## src/rtl/proc_boot_sequencer_if.sv

```systemverilog
// Boot-sequencer bundle: boot address and halt request in, register-file clear,
// PC load and run/status out. The master side is the sequencer.
interface proc_boot_sequencer_if #(
    parameter int unsigned AW = 5
);
    logic [31:0]   startPC;
    logic          halt_req;
    logic          rf_we;
    logic [AW-1:0] rf_waddr;
    logic [31:0]   rf_wdata;
    logic          pc_load;
    logic [31:0]   pc_value;
    logic          run;
    logic          halted;
    logic          boot_done;
    logic          fault;
    logic [31:0]   cycle_count;

    modport master (
        input  startPC, halt_req,
        output rf_we, rf_waddr, rf_wdata, pc_load, pc_value,
        output run, halted, boot_done, fault, cycle_count
    );

    modport slave (
        output startPC, halt_req,
        input  rf_we, rf_waddr, rf_wdata, pc_load, pc_value,
        input  run, halted, boot_done, fault, cycle_count
    );
endinterface

```

## src/rtl/proc_boot_sequencer.sv

```systemverilog
// Processor boot sequencer: latches the boot PC during reset, clears the register
// file, loads the PC, waits out a warm-up window, then runs until halt or reset.
module proc_boot_sequencer #(
    parameter int unsigned NREGS    = 32,
    parameter int unsigned AW       = 5,
    parameter int unsigned WARMUP   = 2,
    // Reset value of the RUN-cycle counter; non-zero only to reach wrap quickly.
    parameter logic [31:0] CNT_INIT = 32'h0000_0000
) (
    input logic                  CLK,
    input logic                  RESET,
    proc_boot_sequencer_if.master bus
);

    localparam int unsigned WW = (WARMUP > 0) ? $clog2(WARMUP + 1) : 1;
    localparam logic [WW-1:0] WarmLast = WW'((WARMUP > 0) ? WARMUP - 1 : 0);
    localparam logic [AW-1:0] RegLast  = AW'(NREGS - 1);

    typedef enum logic [2:0] {
        StIdle, StClear, StLoad, StWarm, StRun, StHalt, StFault
    } state_e;

    state_e        state_q, state_d;
    logic [31:0]   start_q;
    logic [WW-1:0] warm_q, warm_d;
    logic          rf_we_q, rf_we_d;
    logic [AW-1:0] waddr_q, waddr_d;
    logic          pc_load_q, pc_load_d;
    logic [31:0]   pc_value_q, pc_value_d;
    logic          run_q, run_d;
    logic          halted_q, halted_d;
    logic          boot_done_q, boot_done_d;
    logic          fault_q, fault_d;
    logic [31:0]   cnt_q, cnt_d;

    always_comb begin
        state_d     = state_q;
        warm_d      = warm_q;
        rf_we_d     = 1'b0;
        waddr_d     = waddr_q;
        pc_load_d   = 1'b0;
        pc_value_d  = pc_value_q;
        run_d       = 1'b0;
        halted_d    = 1'b0;
        boot_done_d = boot_done_q;
        fault_d     = fault_q;
        cnt_d       = cnt_q;

        unique case (state_q)
            StIdle: begin
                if (start_q[1:0] != 2'b00) begin
                    state_d = StFault;
                    fault_d = 1'b1;
                end else begin
                    state_d = StClear;
                    rf_we_d = 1'b1;
                    waddr_d = '0;
                end
            end
            StClear: begin
                if (waddr_q == RegLast) begin
                    state_d    = StLoad;
                    pc_load_d  = 1'b1;
                    pc_value_d = start_q;
                    waddr_d    = '0;
                end else begin
                    rf_we_d = 1'b1;
                    waddr_d = waddr_q + 1'b1;
                end
            end
            StLoad: begin
                if (WARMUP > 0) begin
                    state_d = StWarm;
                    warm_d  = '0;
                end else begin
                    state_d     = StRun;
                    run_d       = 1'b1;
                    boot_done_d = 1'b1;
                end
            end
            StWarm: begin
                if (warm_q == WarmLast) begin
                    state_d     = StRun;
                    run_d       = 1'b1;
                    boot_done_d = 1'b1;
                end else begin
                    warm_d = warm_q + 1'b1;
                end
            end
            StRun: begin
                // The cycle in which halt is sampled still counts as a RUN cycle.
                cnt_d = cnt_q + 32'd1;
                if (bus.halt_req) begin
                    state_d  = StHalt;
                    halted_d = 1'b1;
                end else begin
                    run_d = 1'b1;
                end
            end
            StHalt: begin
                halted_d = 1'b1;
            end
            StFault: begin
                fault_d = 1'b1;
            end
            default: begin
                state_d = StIdle;
            end
        endcase
    end

    always_ff @(posedge CLK) begin
        if (RESET) begin
            state_q     <= StIdle;
            start_q     <= bus.startPC;
            warm_q      <= '0;
            rf_we_q     <= 1'b0;
            waddr_q     <= '0;
            pc_load_q   <= 1'b0;
            pc_value_q  <= '0;
            run_q       <= 1'b0;
            halted_q    <= 1'b0;
            boot_done_q <= 1'b0;
            fault_q     <= 1'b0;
            cnt_q       <= CNT_INIT;
        end else begin
            state_q     <= state_d;
            warm_q      <= warm_d;
            rf_we_q     <= rf_we_d;
            waddr_q     <= waddr_d;
            pc_load_q   <= pc_load_d;
            pc_value_q  <= pc_value_d;
            run_q       <= run_d;
            halted_q    <= halted_d;
            boot_done_q <= boot_done_d;
            fault_q     <= fault_d;
            cnt_q       <= cnt_d;
        end
    end

    assign bus.rf_we       = rf_we_q;
    assign bus.rf_waddr    = waddr_q;
    assign bus.rf_wdata    = '0;
    assign bus.pc_load     = pc_load_q;
    assign bus.pc_value    = pc_value_q;
    assign bus.run         = run_q;
    assign bus.halted      = halted_q;
    assign bus.boot_done   = boot_done_q;
    assign bus.fault       = fault_q;
    assign bus.cycle_count = cnt_q;

endmodule

```

## src/flat_wrapper.sv

```systemverilog
// flat-port wrapper written by rule: the top's interface ports become plain ports
module proc_boot_sequencer_flat 
#(
    parameter int unsigned NREGS    = 32,
    parameter int unsigned AW       = 5,
    parameter int unsigned WARMUP   = 2,
                                                                                 
    parameter logic [31:0] CNT_INIT = 32'h0000_0000
)
  (CLK, RESET, bus_startPC, bus_halt_req, bus_rf_we, bus_rf_waddr, bus_rf_wdata, bus_pc_load, bus_pc_value, bus_run, bus_halted, bus_boot_done, bus_fault, bus_cycle_count);
  proc_boot_sequencer_if #(.AW(AW)) bus_i ();
  input logic CLK;
  input logic RESET;
  input wire logic [$bits(bus_i.startPC)-1:0] bus_startPC;
  input wire logic [$bits(bus_i.halt_req)-1:0] bus_halt_req;
  output wire logic [$bits(bus_i.rf_we)-1:0] bus_rf_we;
  output wire logic [$bits(bus_i.rf_waddr)-1:0] bus_rf_waddr;
  output wire logic [$bits(bus_i.rf_wdata)-1:0] bus_rf_wdata;
  output wire logic [$bits(bus_i.pc_load)-1:0] bus_pc_load;
  output wire logic [$bits(bus_i.pc_value)-1:0] bus_pc_value;
  output wire logic [$bits(bus_i.run)-1:0] bus_run;
  output wire logic [$bits(bus_i.halted)-1:0] bus_halted;
  output wire logic [$bits(bus_i.boot_done)-1:0] bus_boot_done;
  output wire logic [$bits(bus_i.fault)-1:0] bus_fault;
  output wire logic [$bits(bus_i.cycle_count)-1:0] bus_cycle_count;
  assign bus_i.startPC = bus_startPC;
  assign bus_i.halt_req = bus_halt_req;
  assign bus_rf_we = bus_i.rf_we;
  assign bus_rf_waddr = bus_i.rf_waddr;
  assign bus_rf_wdata = bus_i.rf_wdata;
  assign bus_pc_load = bus_i.pc_load;
  assign bus_pc_value = bus_i.pc_value;
  assign bus_run = bus_i.run;
  assign bus_halted = bus_i.halted;
  assign bus_boot_done = bus_i.boot_done;
  assign bus_fault = bus_i.fault;
  assign bus_cycle_count = bus_i.cycle_count;
  proc_boot_sequencer #(.NREGS(NREGS), .AW(AW), .WARMUP(WARMUP), .CNT_INIT(CNT_INIT)) u_core (.CLK(CLK), .RESET(RESET), .bus(bus_i));
endmodule
```

## config.mk

```make
export PLATFORM = ihp-sg13g2
export DESIGN_NAME = proc_boot_sequencer_flat
export DESIGN_NICKNAME = d
export VERILOG_FILES = /design/src/rtl/proc_boot_sequencer_if.sv /design/src/rtl/proc_boot_sequencer.sv /design/src/flat_wrapper.sv
export SDC_FILE = /design/constraint.sdc
export NUM_CORES = 1
export LEC_CHECK = 0
export BUFFER_PORTS_ARGS = -buffer_cell sg13g2_buf_4
export CAP_MARGIN = 10
export CORE_MARGIN = 20
export CORE_UTILIZATION = 25
export CTS_CLUSTER_SIZE = 4
export DETAILED_ROUTE_END_ITERATION = 8
export GPL_ROUTABILITY_DRIVEN = 1
export GPL_TIMING_DRIVEN = 0
export HOLD_SLACK_MARGIN = 0.05
export PLACE_DENSITY = 0.43
export SETUP_SLACK_MARGIN = 0.05
export SKIP_CTS_REPAIR_TIMING = 1
export SYNTH_ARGS = -nofsm -noshare
export SYNTH_HDL_FRONTEND = slang
export SYNTH_SLANG_ARGS = --single-unit
```

## constraint.sdc

```tcl
create_clock -name CLK -period 1.4 [get_ports CLK]
set_input_delay 0.28 -clock CLK [delete_from_list [all_inputs] [get_ports CLK]]
set_output_delay 0.28 -clock CLK [all_outputs]
set_load 0.05 [all_outputs]
```

## ihp-sg13g2_excerpts/config.mk

```make
# Excerpt of ihp-sg13g2/config.mk
# A value set with ?= is a default, which the design's own settings replace.
export DONT_USE_CELLS += \
sg13g2_lgcp_1 \
sg13g2_sighold \
sg13g2_slgcp_1 \
sg13g2_dfrbp_2
export IO_PLACER_V ?= Metal2
export IO_PLACER_H ?= Metal3
export MIN_ROUTING_LAYER    ?= Metal2
export MAX_ROUTING_LAYER    ?= Metal5
```

## ihp-sg13g2_excerpts/tech.lef

```lef
# Excerpt of ihp-sg13g2/lef/sg13g2_tech.lef
LAYER Metal1
  TYPE ROUTING ;
  DIRECTION HORIZONTAL ;
  PITCH 0.42 ;
  WIDTH 0.16 ;
END Metal1
LAYER Metal2
  TYPE ROUTING ;
  DIRECTION VERTICAL ;
  PITCH 0.48 ;
  WIDTH 0.20 ;
END Metal2
LAYER Metal3
  TYPE ROUTING ;
  DIRECTION HORIZONTAL ;
  PITCH 0.42 ;
  WIDTH 0.20 ;
END Metal3
LAYER Metal4
  TYPE ROUTING ;
  DIRECTION VERTICAL ;
  PITCH 0.48 ;
  WIDTH 0.20 ;
END Metal4
LAYER Metal5
  TYPE ROUTING ;
  DIRECTION HORIZONTAL ;
  PITCH 0.42 ;
  WIDTH 0.20 ;
END Metal5
# Excerpt of ihp-sg13g2/lef/sg13g2_stdcell.lef
SITE CoreSite
  CLASS CORE ;
  SIZE 0.48 BY 3.78 ;
END CoreSite
```

## ihp-sg13g2_excerpts/setRC.tcl

```tcl
# Excerpt of ihp-sg13g2/setRC.tcl
# Resistance in kohm and capacitance in pF, per um of wire. Final timing uses extracted values instead.
set_layer_rc -layer Metal2 -resistance 2.53519E-03 -capacitance 1.69121E-04
set_layer_rc -layer Metal3 -resistance 1.54329E-03 -capacitance 1.82832E-04
set_layer_rc -layer Metal4 -resistance 6.31424E-04 -capacitance 1.66454E-04
set_layer_rc -layer Metal5 -resistance 6.84051E-04 -capacitance 8.57431E-05
set_wire_rc -signal -resistance 2.07259E-03 -capacitance 1.73072E-04
set_wire_rc -clock -resistance 2.48603E-03 -capacitance 1.44812E-04
```

## ihp-sg13g2_excerpts/cells.lib

```liberty
/* An excerpt, not the whole library; the values are those that the flow read. Cells: for some kinds
   of gate, the type with the most instances after synthesis of run 1. Some cells of the worst setup
   path after synthesis of run 1 are included. Delay tables are given for some arcs of that path.
   Everything else is left out. */
/* ihp-sg13g2/lib/sg13g2_stdcell_typ_1p20V_25C.lib */
library (sg13g2_stdcell_typ_1p20V_25C) {
  delay_model : table_lookup;
  capacitive_load_unit (1,pf);
  leakage_power_unit : "1pW";
  time_unit : "1ns";
  voltage_unit : "1V";
  nom_temperature : 25;
  nom_voltage : 1.2;
  operating_conditions (sg13g2_stdcell_typ_1p20V_25C) {
    process : 1;
    temperature : 25;
    voltage : 1.2;
  }
  lu_table_template (TIMING_DELAY_7x7ds1) {
    variable_1 : input_net_transition;
    variable_2 : total_output_net_capacitance;
  }
  cell (sg13g2_a21oi_1) {
    area : 9.072;
    cell_leakage_power : 114.477;
    pin (Y) {
      direction : "output";
      function : "!((A1*A2)+B1)";
    }
    pin (A1) {
      direction : "input";
      capacitance : 0.00301392;
      rise_capacitance : 0.00298592;
      fall_capacitance : 0.00304192;
    }
    pin (A2) {
      direction : "input";
      capacitance : 0.00304949;
      rise_capacitance : 0.00309582;
      fall_capacitance : 0.00300316;
    }
    pin (B1) {
      direction : "input";
      capacitance : 0.00287829;
      rise_capacitance : 0.0029488;
      fall_capacitance : 0.00280779;
    }
  }
  cell (sg13g2_buf_4) {
    area : 14.5152;
    pin (X) {
      direction : "output";
      function : "A";
      timing () {
        related_pin : "A";
        timing_sense : positive_unate;
        timing_type : combinational;
        cell_fall (TIMING_DELAY_7x7ds1) {
          index_1 ("0.0186, 0.0966, 0.174, 0.3294, 0.6408, 1.263, 2.5074");
          index_2 ("0.001, 0.0936, 0.156, 0.2592, 0.432, 0.72, 1.2");
          values ( \
            "0.0624446, 0.126646, 0.162059, 0.219971, 0.3164, 0.47678, 0.744084", \
            "0.0998451, 0.165055, 0.200625, 0.258456, 0.354944, 0.515315, 0.782426", \
            "0.124525, 0.191821, 0.227359, 0.285247, 0.381483, 0.541902, 0.809068", \
            "0.159644, 0.231784, 0.267445, 0.325087, 0.421314, 0.581694, 0.848629", \
            "0.206049, 0.287523, 0.324136, 0.381138, 0.476863, 0.636349, 0.903047", \
            "0.260422, 0.356317, 0.393672, 0.451581, 0.546171, 0.704788, 0.970741", \
            "0.316414, 0.433542, 0.476436, 0.536923, 0.632485, 0.792146, 1.05667" \
          );
        }
      }
    }
    pin (A) {
      direction : "input";
      capacitance : 0.00370215;
      rise_capacitance : 0.0038592;
      fall_capacitance : 0.00354511;
    }
  }
  cell (sg13g2_dfrbpq_1) {
    area : 48.9888;
    cell_leakage_power : 510.516;
    pin (Q) {
      direction : "output";
      function : "IQ";
    }
    pin (CLK) {
      direction : "input";
      capacitance : 0.00276968;
      rise_capacitance : 0.00296935;
      fall_capacitance : 0.00253673;
    }
    pin (D) {
      direction : "input";
      capacitance : 0.00141962;
      rise_capacitance : 0.00140953;
      fall_capacitance : 0.00142972;
    }
    pin (RESET_B) {
      direction : "input";
      capacitance : 0.00508666;
      rise_capacitance : 0.00509659;
      fall_capacitance : 0.00507838;
    }
    ff (IQ,IQN) {
      clear : "RESET_B'";
      clocked_on : "CLK";
      next_state : "D";
    }
  }
  cell (sg13g2_nand2_1) {
    area : 7.2576;
    cell_leakage_power : 81.2456;
    pin (Y) {
      direction : "output";
      function : "!(A*B)";
    }
    pin (A) {
      direction : "input";
      capacitance : 0.00288593;
      rise_capacitance : 0.00292764;
      fall_capacitance : 0.00284422;
    }
    pin (B) {
      direction : "input";
      capacitance : 0.00297812;
      rise_capacitance : 0.00309603;
      fall_capacitance : 0.0028602;
    }
  }
  cell (sg13g2_nand4_1) {
    area : 10.8864;
    pin (Y) {
      direction : "output";
      function : "!(A*B*C*D)";
      timing () {
        related_pin : "B";
        timing_sense : negative_unate;
        timing_type : combinational;
        cell_fall (TIMING_DELAY_7x7ds1) {
          index_1 ("0.0186, 0.0966, 0.174, 0.3294, 0.6408, 1.263, 2.5074");
          index_2 ("0.001, 0.0234, 0.039, 0.0648, 0.108, 0.18, 0.3");
          values ( \
            "0.0712232, 0.249198, 0.371532, 0.573904, 0.912287, 1.4768, 2.41725", \
            "0.0971045, 0.281225, 0.404159, 0.607289, 0.945852, 1.51009, 2.45048", \
            "0.115536, 0.311595, 0.435433, 0.638403, 0.97753, 1.54208, 2.48256", \
            "0.142168, 0.366828, 0.495835, 0.701153, 1.0408, 1.60588, 2.54714", \
            "0.179651, 0.458491, 0.602686, 0.821321, 1.16821, 1.73442, 2.67545", \
            "0.235331, 0.597597, 0.774187, 1.02576, 1.4034, 1.98936, 2.93715", \
            "0.322433, 0.80121, 1.02814, 1.34115, 1.78887, 2.44142, 3.4374" \
          );
        }
      }
    }
    pin (A) {
      direction : "input";
      capacitance : 0.00287103;
      rise_capacitance : 0.00290247;
      fall_capacitance : 0.00283958;
    }
    pin (B) {
      direction : "input";
      capacitance : 0.00301034;
      rise_capacitance : 0.00310698;
      fall_capacitance : 0.00291369;
    }
    pin (C) {
      direction : "input";
      capacitance : 0.00302907;
      rise_capacitance : 0.00313842;
      fall_capacitance : 0.00291972;
    }
    pin (D) {
      direction : "input";
      capacitance : 0.00299934;
      rise_capacitance : 0.00312127;
      fall_capacitance : 0.00287742;
    }
  }
}
```

After elaboration in Yosys (flattened, before gate mapping)
Index checks and enable logic that the tools add are counted.

word-level totals
  logic and storage cells = 65
  input port bits = 35
  flip-flop bits (word level) = 112

operators by class
  multiplexer cells = 21
  reductions and logical operators = 13
  equality and inequality tests = 14
  bitwise operators = 2
  $add $sub $neg = 3

operators with widths
  cell                                                   count
  adder 32 x 1 -> 32 bit, second input constant          1
  case mux 3 bit (6 select lines)                        1
  2-to-1 mux 3 bit                                       4
  2-to-1 mux 5 bit                                       2
  case mux 5 bit (2 select lines)                        1
  AND reduction 2 bit                                    5
  equality test 3 bit, second input constant             3
  case mux 1 bit (2 select lines)                        4
  nonzero test 2 bit                                     4
  2-to-1 mux 1 bit                                       7
  equality test 3 x 2 -> 1 bit, second input constant    2
  inequality test 2 x 1 -> 1 bit, second input constant  3
  inequality test 2 bit, second input constant           3
  adder 5 x 1 -> 5 bit, second input constant            1
  equality test 5 bit, second input constant             1
  case mux 2 bit (2 select lines)                        1
  AND reduction 4 bit                                    1
  OR reduction 2 bit                                     2
  equality test 3 x 1 -> 1 bit, second input constant    1
  logical NOT 3 bit                                      1
  adder 2 x 1 -> 2 bit, second input constant            1
  equality test 2 x 1 -> 1 bit, second input constant    1
  2-to-1 mux 2 bit                                       1
  NOT 1 bit                                              2

Logic depth before layout (Yosys ltp)
Gate-level depths: netlist of run 1.

  depth after elaboration = 4
  gate-level depth with buffers = 8
  depth with buffers taken out = 5

Worst setup path before layout of run 1
No wires, ideal clock.

  kind = reg2reg
  start point = register u_core.cnt_q[8] (netlist: u_core.bus.cycle_count[8])
  end point = register u_core.cnt_q[31] (netlist: u_core.bus.cycle_count[31])
  library setup time = 0.122 ns
  cell stages (with the launch flop) = 8
  path buffers = 2
  arrival time = 1.277 ns
  slack = 0.001 ns
  path through = dfrbpq_1 > nand4_1 > nor4_2 > buf_8 > nand4_1 > buf_4 > nor4_2 > mux2_1

between the ends
  word-level cells in the longest chain between the ends = 1

ends and longest elaborated chain
  what                    line                        source
  from (decl)             proc_boot_sequencer.sv:34   logic [31:0] cnt_q, cnt_d;
  from (signal assigned)  proc_boot_sequencer.sv:137  cnt_q <= cnt_d;
  adder 32 x 1 -> 32 bit  proc_boot_sequencer.sv:92   cnt_d = cnt_q + 32'd1;

No other way between the ends.
A chain may end at the register's enable or synchronous reset.

Worst setup path in the final report of run 1
  start point = register u_core.cnt_q[6] (netlist: u_core.bus.cycle_count[6])
  end point = register u_core.cnt_q[23] (netlist: u_core.bus.cycle_count[23])

The elaborated chain is that of the path after synthesis.

Use of the excerpt's cells after synthesis of run 1
cells by type
  cell type                      count  total area (µm²)
  dfrbpq_1                       112    5486.7
  nand2_1                        76     551.6
  a21oi_1                        57     517.1
  nand4_1                        10     108.9
  buf_4                          1      14.5
  types not in the excerpt (28)  251    2665.3
  total                          507    9344.1

Cell delays on the worst setup path before layout of run 1
No wires, ideal clock.

start of the path
  kind = reg2reg
  clock arrival at the launching flip-flop = 0.0000 ns

arc by arc
  cell type  arc     edge in and out  input slew (ns)  fanout  output load (pF)  cell delay (ns)
  dfrbpq_1   CLK->Q  rise->rise       0.0000           4       0.0618            0.3195
  nand4_1    C->Y    rise->fall       0.2572           1       0.0054            0.1760
  nor4_2     D->Y    fall->rise       0.1327           1       0.0087            0.1426
  buf_8      A->X    rise->rise       0.1459           10      0.0305            0.1213
  nand4_1    B->Y    rise->fall       0.0344           1       0.0036            0.0968
  buf_4      A->X    fall->fall       0.0959           10      0.0327            0.1218
  nor4_2     C->Y    fall->rise       0.0415           1       0.0051            0.1231
  mux2_1     S->X    rise->fall       0.1077           1       0.0014            0.1763

end of the path
  arrival time = 1.2774 ns
  data required time = 1.2781 ns
  slack = 0.0007 ns

==> qor.yml, run 1 <==
outcome: "complete, but fails checks"
violations: "max-fanout violations"
final_hold_fails: 0
drv_slew: 0
slowest_delay_ns: 0.20
timing.critical_path.fanout_max: 8
synth-seq-area-share_pct: 58.7
drtAntennaViolNets: 0
initialDrtViolationCount: 124
wire_length_reported_by_the_detailed_router_mm: 21.3
io_pins: 142
setup_tns_ns: 0
final_area_sq_mm: 0.0134
tapcell_cnt: 0
clock_tree.buffer_depth: 2
timing.hold.worst_endpoint: "u_core.start_q[10]$_DFFE_PP_"
synth_comb_area_leader: "simple AND/OR/NAND/NOR gates"
max_clock_freq_mhz: 743
synthXorXnorAreaFrac_pct: 3.11
number_of_cts_inserted_buffers: 17
vias_per_cell: 4.81
die_x_extent_um: 233
ys_warn_count: 1
dpl_cell_area_sq_mm: 0.0121
rows: 50
syn-cell-area_sq_mm: 0.00934
synth_area_per_cell_sq_um: 18.4
synth_cells: 507
compound_gate_portion_of_the_synthesized_area_pct: 7.65
hp-start: "bus_startPC[10]"
vias: 4026
detailedRoute.firstPassIterationCount: 4
worst_ep_arrival_time_ns: 1.52
gpl.final_weighted_congestion: 0.546
cp_slowest_cell: "dfrbpq_2"
hold_critical_path_depth: 2
initial_core_util_pct: 25.6
die-area_sq_mm: 0.0544
detailed_place_hpwl_mm: 17.3
clk_root_buf: "buf_8"
relSlewSlack_pct: 89.4
htree_num_levels: 4
post_synth_and_or_nand_nor_area_fraction_pct: 17.5
route.detailed.drc: 0
cellLeakagePower_uw: 1.52
grt_first_pass_wirelength_mm: 31.6
timing.rr.end: "u_core.bus.cycle_count[23]$_SDFFE_PP0P_"
gr-usage-all-layers_pct: 5.25
metal4_length_um: 102
core_sq_mm: 0.0365
critical_path.reg2reg.startpoint: "u_core.bus.cycle_count[6]$_SDFFE_PP0P_"
yosys_most_used_dff: "dfrbpq_1"
metal2_layer_wirelength_in_the_final_routing_mm: 11.3
global_route.peak_usage_layer: "Metal2"
die_height_um: 233
clkLatencyLatePin_ns: 0.30
timing.critical_path.from_type: "register"
use_metal2_pct: 12.5
path_common_cell: "buf_8"
grt_use_metal3_pct: 8.86
worst_slew_pin_slew_ns: 0.265
required_ns: 1.57
detailroute.wirelength.metal3_mm: 9.81
mostFrequentLayoutCells: "115 x buf_4, 112 x tiehi, 97 x dfrbpq_1"
worst_r2r_path_depth: 9
grt_pass1_vias: 4312
fanout_violations: 1
clkSlewWorstSetupHoldPaths_ns: 0.03
grt_util_metal4_pct: 0
post_synth_mux_area_share_pct: 6.41
critical-path-top-delay-family: "simple AND/OR/NAND/NOR gates"
routed_wire_length_per_instance_um: 25.4
largest_voltage_drop_on_the_vdd_net_uv: 6300
number_of_register_bits_inferred_by_synthesis: 112
area_delta_synth_final_pct: 42.9
worst_hold_path_type: "in2reg"
totalPowerFinal_uw: 7980
drv.max_cap_violation_count: 0
tritoncts_clock_tree: "done"
finalCritPeriodShare_pct: 96.2
final_layout_size_suffix_gt1_share_pct: 22.1
layout.cells.most_common: "buf_4"
overflow: 0
antenna_diode_count: 0
critical_path_buffers_and_inverters: 4
power_density_mw_per_mm2: 597
setup_viol: 0
io_buffer_count: 108
r2r_slack_ns: 0.05
cell_by_cell_trace_of_the_critical_path: "nand4_1 > nor4_2 > buf_8 > buf_8 > nand3_1 > buf_2 > buf_8 > or3_1 > a21oi_2"
grt_max_degree: 17
finish.net_count: 860
period_needed_ns: 1.35
numClockSinks: 112
finalClockSkew_ns: 0.00500
post_synth_num_cell_types: 33
timing.setup.critical_path_class: "reg2reg"
grt_antenna_before_repair: 0
timing.critical_path.to_type: "register"
grt_setup_unrepaired: "yes"
area by class of cell:
class	instances	area, sq um
sequential	112	5510
buffer	63	562
inverter	11	59.9
fill	2343	23100
tie	144	1050
timing repair buffer	157	2040
clock buffer	31	851
multi-input combinational	319	3290
per-stage QoR:
stage | setup WS (ns) | util [%] | instances | hold slack [ns]
2_1_floorplan | 0.101 | - | 649 | 0.273
3_3_place_gp | -0.0487 | 32.8 | 757 | 0.282
3_5_place_dp | -0.259 | 33.3 | 782 | 0.281
4_1_cts | -0.193 | 35.6 | 813 | 0.137
5_1_grt | -0.0496 | 36.6 | 837 | 0.132
6_report | 0.0534 | 36.6 | 837 | 0.172
power by group:
part | internal, uW | switching, uW
Clock | 1820 | 941
Sequential | 4490 | 67.2
Combinational | 270 | 384
synth_stat cells, types with 5 or more instances:
cell type / count / area [sq um]
nor2_1: 40 / 290
nor2b_1: 5 / 45.4
xnor2_1: 7 / 102
buf_2: 12 / 109
o21ai_1: 18 / 163
and2_1: 6 / 54.4
a21oi_1: 57 / 517
xor2_1: 13 / 189
nand4_1: 10 / 109
mux2_1: 33 / 599
nand3_1: 16 / 145
nand2_1: 76 / 552
buf_1: 48 / 348
or3_1: 10 / 127
dfrbpq_1: 112 / 5490
inv_1: 11 / 59.9
flip-flops by register name, indices dropped and copies added, names as in the netlist:
signal and cells:
u_core.bus.halted 1, u_core.bus.fault 1, u_core.bus.boot_done 1, u_core.start_q 32
u_core.warm_q 2, u_core.bus.pc_value 32, u_core.bus.cycle_count 32, u_core.bus.pc_load 1
u_core.state_q 3, u_core.bus.run 1, u_core.bus.rf_we 1, u_core.bus.rf_waddr 5
kinds of logic after synthesis:
kind of cell           Yosys count
XOR/XNOR                        20
flip-flops                     112
multiplexers                    33
AND/OR/NAND/NOR                188
buffers and inverters           74
AO/OA/AOI/OAI                   78
other                            2
layer usage:
metal,part of all wire (%),vias up
Metal1,-,2265
Metal2,53,1734
Metal3,46,27
Metal4,0.48,0
Metal5,0,-
worst register-to-register path, stage delays in order (launching register included):
cell      delay (ns)
dfrbpq_2        0.20
nand4_1         0.16
nor4_2          0.20
buf_8           0.12
buf_8           0.08
nand3_1         0.08
buf_2           0.11
buf_8           0.08
or3_1           0.14
a21oi_2         0.07
how the worst max path moves through the flow:
stage | slack [ns] | depth (start not counted) | to | start
6_report | 0.05 | 9 | u_core.bus.cycle_count[23]$_SDFFE_PP0P_ | u_core.bus.cycle_count[6]$_SDFFE_PP0P_
5_1_grt | -0.05 | 9 | u_core.bus.cycle_count[23]$_SDFFE_PP0P_ | u_core.bus.cycle_count[6]$_SDFFE_PP0P_
4_1_cts | -0.19 | 10 | u_core.bus.cycle_count[23]$_SDFFE_PP0P_ | u_core.state_q[0]$_SDFFE_PP0P_
3_5_place_dp | -0.26 | 6 | u_core.start_q[26]$_DFFE_PP_ | RESET
3_3_place_gp | -0.05 | 6 | u_core.bus.cycle_count[31]$_SDFFE_PP0P_ | u_core.bus.cycle_count[2]$_SDFFE_PP0P_
2_1_floorplan | 0.10 | 7 | u_core.bus.cycle_count[31]$_SDFFE_PP0P_ | u_core.bus.cycle_count[8]$_SDFFE_PP0P_
No activity file was read; power rests on OpenSTA's default activity.
==> run 2, diff against run 1 <==
- ABC_AREA: default -> 1
==> run 2 against run 1 <==
The flow finishes with violations (max-fanout violations, negative setup slack). Flip-flop and latch count stayed put. Sequential share of layout area grew 1.4 points. Total power is 0.44% higher. Worst hold slack better by 0.0033 ns. Count of clock-buffer cells in the layout down 14. Synthesized cell count is 1.2% higher. Sequential power grew 1%. Cell area shrank 3.6%. Combinational power up 19%. Critical path type unchanged. Critical endpoint is now u_core.bus.cycle_count[29]$_SDFFE_PP0P_. Largest power group unchanged.
==> qor.yml, run 2 <==
cellLeakagePower_uw: 1.45  # -4.6%
grt_antenna_before_repair: 0  # unchanged
synth-seq-area-share_pct: 61.1  # +2.4 points
io_buffer_count: 108  # unchanged
syn-cell-area_sq_mm: 0.00898  # -3.9%
relSlewSlack_pct: 89.8  # +0.34 points
setup_viol: 3  # +3
numClockSinks: 112  # unchanged
detailed_place_hpwl_mm: 16.4  # -5.4%
dpl_cell_area_sq_mm: 0.0117  # -3.5%
gpl.final_weighted_congestion: 0.536  # -1.9%
clk_root_buf: "buf_8"
detailroute.wirelength.metal3_mm: 9.28  # -5.5%
clock_tree.buffer_depth: 2  # unchanged
finalClockSkew_ns: 0.00377  # -0.00123 ns
die_height_um: 230  # -1.6%
largest_voltage_drop_on_the_vdd_net_uv: 12900  # +100%
violations: "max-fanout violations, negative setup slack"
worst_hold_path_type: "in2reg"
power_density_mw_per_mm2: 622  # +4.2%
place.detailed.instances: 782  # unchanged
routed_wire_length_per_instance_um: 24.3  # -4.3%
synth.area.top_cells: "dfrbpq_1 61%, mux2_1 6.5%, a21oi_1 4.7%"
vias_per_cell: 4.54  # -5.5%
synth_cells: 513  # +1.2%
finalCritPeriodShare_pct: 101  # +5.0 points
totalPowerFinal_uw: 8010  # +0.44%
timing.critical_path.from_type: "register"
grt_pass1_vias: 3967  # -8.0%
filler_cell_count: 2274  # -2.9%
fanout_violations: 1  # unchanged
setup_ws_ns: -0.0163  # -0.0698 ns
detailedRoute.firstPassIterationCount: 4  # unchanged
route.detailed.drc: 0  # unchanged
finish.net_count: 863  # +0.35%
wire_length_reported_by_the_detailed_router_mm: 20.1  # -5.6%
metal4_length_um: 20  # -80%
tritoncts_clock_tree: "done"
synthMostInstantiatedCell: "dfrbpq_1"
gr-usage-all-layers_pct: 5.04  # -0.21 points
number_of_cts_inserted_buffers: 17  # unchanged
worst_ep_arrival_time_ns: 1.59  # +0.07 ns
drtAntennaViolNets: 0  # unchanged
yosys_most_used_dff: "dfrbpq_1"
period_needed_ns: 1.42  # +0.0698 ns
max_clock_freq_mhz: 706  # -4.9%
number_of_register_bits_inferred_by_synthesis: 112  # unchanged
setup_tns_ns: -0.0376  # -0.0376 ns
post_layout_nonfiller_instances: 826  # -1.3%
die_x_extent_um: 230  # -1.6%
final_hold_fails: 0  # unchanged
grt_setup_unrepaired: "yes"
drv_slew: 0  # unchanged
post_synth_num_cell_types: 27  # -18%
core_sq_mm: 0.0350  # -4.0%
final_layout_size_suffix_gt1_share_pct: 22.2  # +0.052 points
antenna_diode_count: 0  # unchanged
required_ns: 1.57  # about the same
worst_slew_pin_slew_ns: 0.256  # -0.00855 ns
area_delta_synth_final_pct: 43.3
ys_top_cells_by_count: "112 x dfrbpq_1, 71 x inv_1, 54 x nor2_1"
layout.cells.most_common: "buf_4"
mostFrequentLayoutCells: "113 x buf_4, 112 x tiehi, 106 x dfrbpq_1"
overflow: 0  # unchanged
timing.critical_path.fanout_max: 4  # -4
rows: 49  # -2.0%
die-area_sq_mm: 0.0527  # -3.2%
synth_top_cell_area_share_pct: 61.1  # +2.4 points
clkLatencyLatePin_ns: 0.30  # about the same
outcome: "complete, but fails checks"
htree_num_levels: 4  # unchanged
dp_worst_setup_slack_ns: -0.374  # -0.115 ns
initialDrtViolationCount: 90  # -27%
clkSlewWorstSetupHoldPaths_ns: 0.03  # about the same
drv.max_cap_violation_count: 0  # unchanged
tapcell_cnt: 0  # unchanged
synth_area_per_cell_sq_um: 17.5  # -5.0%
initial_core_util_pct: 25.6  # about the same
grt_max_degree: 17  # unchanged
metal2_layer_wirelength_in_the_final_routing_mm: 10.8  # -5.0%
timing.critical_path.to_type: "register"
ys_warn_count: 1  # unchanged
io_pins: 142  # unchanged
grt_first_pass_wirelength_mm: 29.0  # -8.1%
final_area_sq_mm: 0.0129  # -3.6%
timing.setup.critical_path_class: "reg2reg"
cell_taking_the_most_area_after_synthesis: "dfrbpq_1"
vias: 3754  # -6.8%
[run 2: cell count changes after synthesis, moves of 7 or more]
cell     change
a21oi_1     -10
buf_2       -11
inv_1       +60
nand2_1     -36
nand3_1     -13
nand4_1      -8
nor2_1      +14
nor3_1      +26
o21ai_1     +20
or3_1       -10
xnor2_1      -7
xor2_1      -13
[run 2: layout make-up]
cell class	instances	area, sq um	share of cell area (%)
multi-input cells	276	2790	21.7
tie cells	144	1050	8.12
flip-flops and latches	112	5500	42.7
plain buffers	51	385	2.99
inverters	72	408	3.17
repair buffers	154	1990	15.5
clock buffers	17	749	5.82
[run 2: routing by layer]
| metal | up-vias | global-route usage [%] | share of wire, % |
|---|---|---|---|
| Metal1 | 2201 | - | - |
| Metal2 | 1547 | 11.6 | 54 |
| Metal3 | 6 | 8.85 | 46 |
| Metal4 | 0 | 0 | 0.10 |
| Metal5 | - | 0 | 0 |
[run 2: power by group]
part	internal, uW	switching (uW)
combinational	292	482
sequential	4540	85.3
clock	1710	905
[run 2: final timing paths]
| kind | start | to | slack, ns | depth (start not counted) |
|---|---|---|---|---|
| worst max-delay path | u_core.state_q[2]$_SDFFE_PP0P_ | u_core.bus.cycle_count[29]$_SDFFE_PP0P_ | -0.02 | 12 |
| worst min-delay path | bus_startPC[9] | u_core.start_q[9]$_DFFE_PP_ | 0.17 | 2 |
| worst max register to register | u_core.state_q[2]$_SDFFE_PP0P_ | u_core.bus.cycle_count[29]$_SDFFE_PP0P_ | -0.02 | 12 |
| worst min register to register | u_core.bus.pc_value[5]$_SDFFE_PP0P_ | u_core.bus.pc_value[5]$_SDFFE_PP0P_ | 0.29 | 2 |
[run 2: cell families after synthesis]
family                 synth area share, %
AO/OA/AOI/OAI                         9.37
buffers and inverters                 8.57
flip-flops                            61.1
multiplexers                          6.46
other                                0.162
AND/OR/NAND/NOR                       14.3
[run 2: critical path, stage by stage (launching register included)]
cell and delay, ns:
dfrbpq_2 0.20, inv_4 0.04, nor3_2 0.16, nand2_2 0.12, buf_2 0.10, nor2_2 0.06, nand3_1 0.08, buf_4 0.11
nor4_2 0.17, buf_2 0.13, nand2_2 0.06, inv_2 0.03, nor3_2 0.03
[run 2: per-stage QoR]
stage	hold WS [ns]	util [%]
after floorplan	0.272	-
after global placement	0.278	33.1
after detailed placement	0.286	33.5
after CTS	0.148	35.6
after global routing	0.144	36.8
final	0.175	36.8
==> run 3, diff against run 2 <==
- SETUP_SLACK_MARGIN: 0.05 -> 0.15
==> run 3 against run 2 <==
The run ends with max-fanout violations unresolved. Via count up 5.2%. Combinational power is 8.4% higher. Clock power increased by 6%. First-iteration DRC count grew 40%. Maximum frequency is 1.3% higher. Worst setup slack better by 0.019 ns. Critical path type unchanged. Critical endpoint is now u_core.bus.cycle_count[31]$_SDFFE_PP0P_. Largest power group unchanged. Highest routed layer unchanged.
==> qor.yml, run 3 (synthesized netlist as in run 2, its figures left out) <==
max_clock_freq_mhz: 715  # +1.3%
worst_r2r_path_depth: 12  # unchanged
mostFrequentLayoutCells: "112 x tiehi, 111 x buf_4, 108 x buf_1"
finalClockSkew_ns: 0.00217  # -0.00160 ns
drv_slew: 0  # unchanged
timing.critical_path.depth: 12  # unchanged
relSlewSlack_pct: 89.1  # -0.66 points
die_x_extent_um: 230  # unchanged
io_pins: 142  # unchanged
initial_core_util_pct: 25.6  # unchanged
route.detailed.drc: 0  # unchanged
worst_slew_pin_slew_ns: 0.273  # +0.0165 ns
totalPowerFinal_uw: 8250  # +2.9%
clk_root_buf: "buf_8"
final_hold_fails: 0  # unchanged
worst_ep_arrival_time_ns: 1.58  # about the same
overflow: 0  # unchanged
gpl.final_weighted_congestion: 0.541  # +1.0%
largest_voltage_drop_on_the_vdd_net_uv: 9760  # -24%
initialDrtViolationCount: 126  # +40%
clkSlewWorstSetupHoldPaths_ns: 0.03  # about the same
drv.max_cap_violation_count: 0  # unchanged
timing.critical_path.to_type: "register"
dpl_cell_area_sq_mm: 0.0117  # +0.25%
rows: 49  # unchanged
drtAntennaViolNets: 0  # unchanged
numClockSinks: 112  # unchanged
number_of_cts_inserted_buffers: 17  # unchanged
htree_num_levels: 4  # unchanged
finalCritPeriodShare_pct: 99.8  # -1.3 points
required_ns: 1.58  # about the same
finish.net_count: 884  # +2.4%
place.detailed.instances: 782  # unchanged
routed_wire_length_per_instance_um: 24.0  # -1.4%
hold_critical_path_depth: 2  # unchanged
layout.cells.most_common: "tiehi"
detailed_place_hpwl_mm: 16.4  # +0.44%
slowest_delay_ns: 0.21  # about the same
die-area_sq_mm: 0.0527  # unchanged
tapcell_cnt: 0  # unchanged
clkLatencyLatePin_ns: 0.30  # about the same
wire_length_reported_by_the_detailed_router_mm: 20.7  # +2.9%
final_layout_size_suffix_gt1_share_pct: 26.9  # +4.8 points
clock_tree.buffer_depth: 2  # unchanged
grt_antenna_before_repair: 0  # unchanged
sequential_cell_area_sq_mm: 0.00552  # +0.43%
worst_hold_path_type: "in2reg"
setup_viol: 0  # -3
vias_per_cell: 4.58  # +0.80%
filler_cell_count: 2214  # -2.6%
tritoncts_clock_tree: "done"
period_needed_ns: 1.40  # -0.0185 ns
area_delta_synth_final_pct: 50.9
post_layout_nonfiller_instances: 862  # +4.4%
die_height_um: 230  # unchanged
critical_path_buffers_and_inverters: 3  # -2
vias: 3949  # +5.2%
violations: "max-fanout violations"
grt_first_pass_wirelength_mm: 30.3  # +4.5%
io_buffer_count: 108  # unchanged
cell_by_cell_trace_of_the_critical_path: "inv_4 > nor3_2 > nand2_2 > buf_2 > nor2_2 > nand3_1 > buf_4 > nor3_2 > nand4_1 > nand2_1 > nand2_1 > nor2b_1"
timing.critical_path.fanout_max: 4  # unchanged
gr-usage-all-layers_pct: 5.22  # +0.18 points
timing.critical_path.from_type: "register"
hold-worst-slack_ns: 0.171  # -0.00350 ns
grt_setup_unrepaired: "yes"
final_area_sq_mm: 0.0136  # +5.3%
grt_max_degree: 17  # unchanged
critical-path-top-delay-family: "simple AND/OR/NAND/NOR gates"
detailedRoute.firstPassIterationCount: 4  # unchanged
fanout_violations: 1  # unchanged
grt_pass1_vias: 4101  # +3.4%
cp_slowest_cell: "dfrbpq_2"
core_sq_mm: 0.0350  # unchanged
cellLeakagePower_uw: 1.43  # -1.8%
antenna_diode_count: 0  # unchanged
outcome: "complete, but fails checks"
multi_input_area_sq_mm: 0.00290  # +3.6%
timing.setup.critical_path_class: "reg2reg"
power_density_mw_per_mm2: 608  # -2.3%
## run 3: worst paths after layout
path                                            start                                       to  slack, ns
setup / recovery       u_core.state_q[2]$_SDFFE_PP0P_  u_core.bus.cycle_count[31]$_SDFFE_PP0P_      0.002
hold / removal                        bus_startPC[11]             u_core.start_q[11]$_DFFE_PP_       0.17
setup reg to reg       u_core.state_q[2]$_SDFFE_PP0P_  u_core.bus.cycle_count[31]$_SDFFE_PP0P_      0.002
hold reg to reg   u_core.bus.pc_value[6]$_SDFFE_PP0P_      u_core.bus.pc_value[6]$_SDFFE_PP0P_       0.29
## run 3: area by class of cell
type                            count  share of cell area [%]
Buffer                             51                    3.59
Timing Repair Buffer              175                    17.2
Clock buffer                       32                    6.33
Multi-Input combinational cell    276                    21.4
Sequential cell                   112                    40.7
Inverter                           72                    3.08
Tie cell                          144                    7.71
## run 3: metrics by stage
step | worst slack [ns] | utilization (%) | setup TNS, ns
6_report | 0.00220 | 38.7 | 0
5_1_grt | -0.111 | 38.7 | -1.10
4_1_cts | -0.354 | 36.0 | -8.68
3_5_place_dp | -0.336 | 33.5 | -8.72
3_3_place_gp | -0.128 | 33.1 | -2.37
2_1_floorplan | 0.117 | - | 0
## run 3: report_power, final
| group | internal [uW] | switching, uW | total (uW) |
|---|---|---|---|
| Clock | 1830 | 949 | 2780 |
| Sequential | 4540 | 88.1 | 4630 |
| Combinational | 335 | 504 | 839 |
## run 3: layer usage
metal   GRT usage, %  wire [um]  vias to the layer above
Metal3          8.95       9670                       16
Metal4             0         67                        0
Metal2          12.3      10900                     1663
Metal5             0          0                        -
Metal1             -          -                     2270
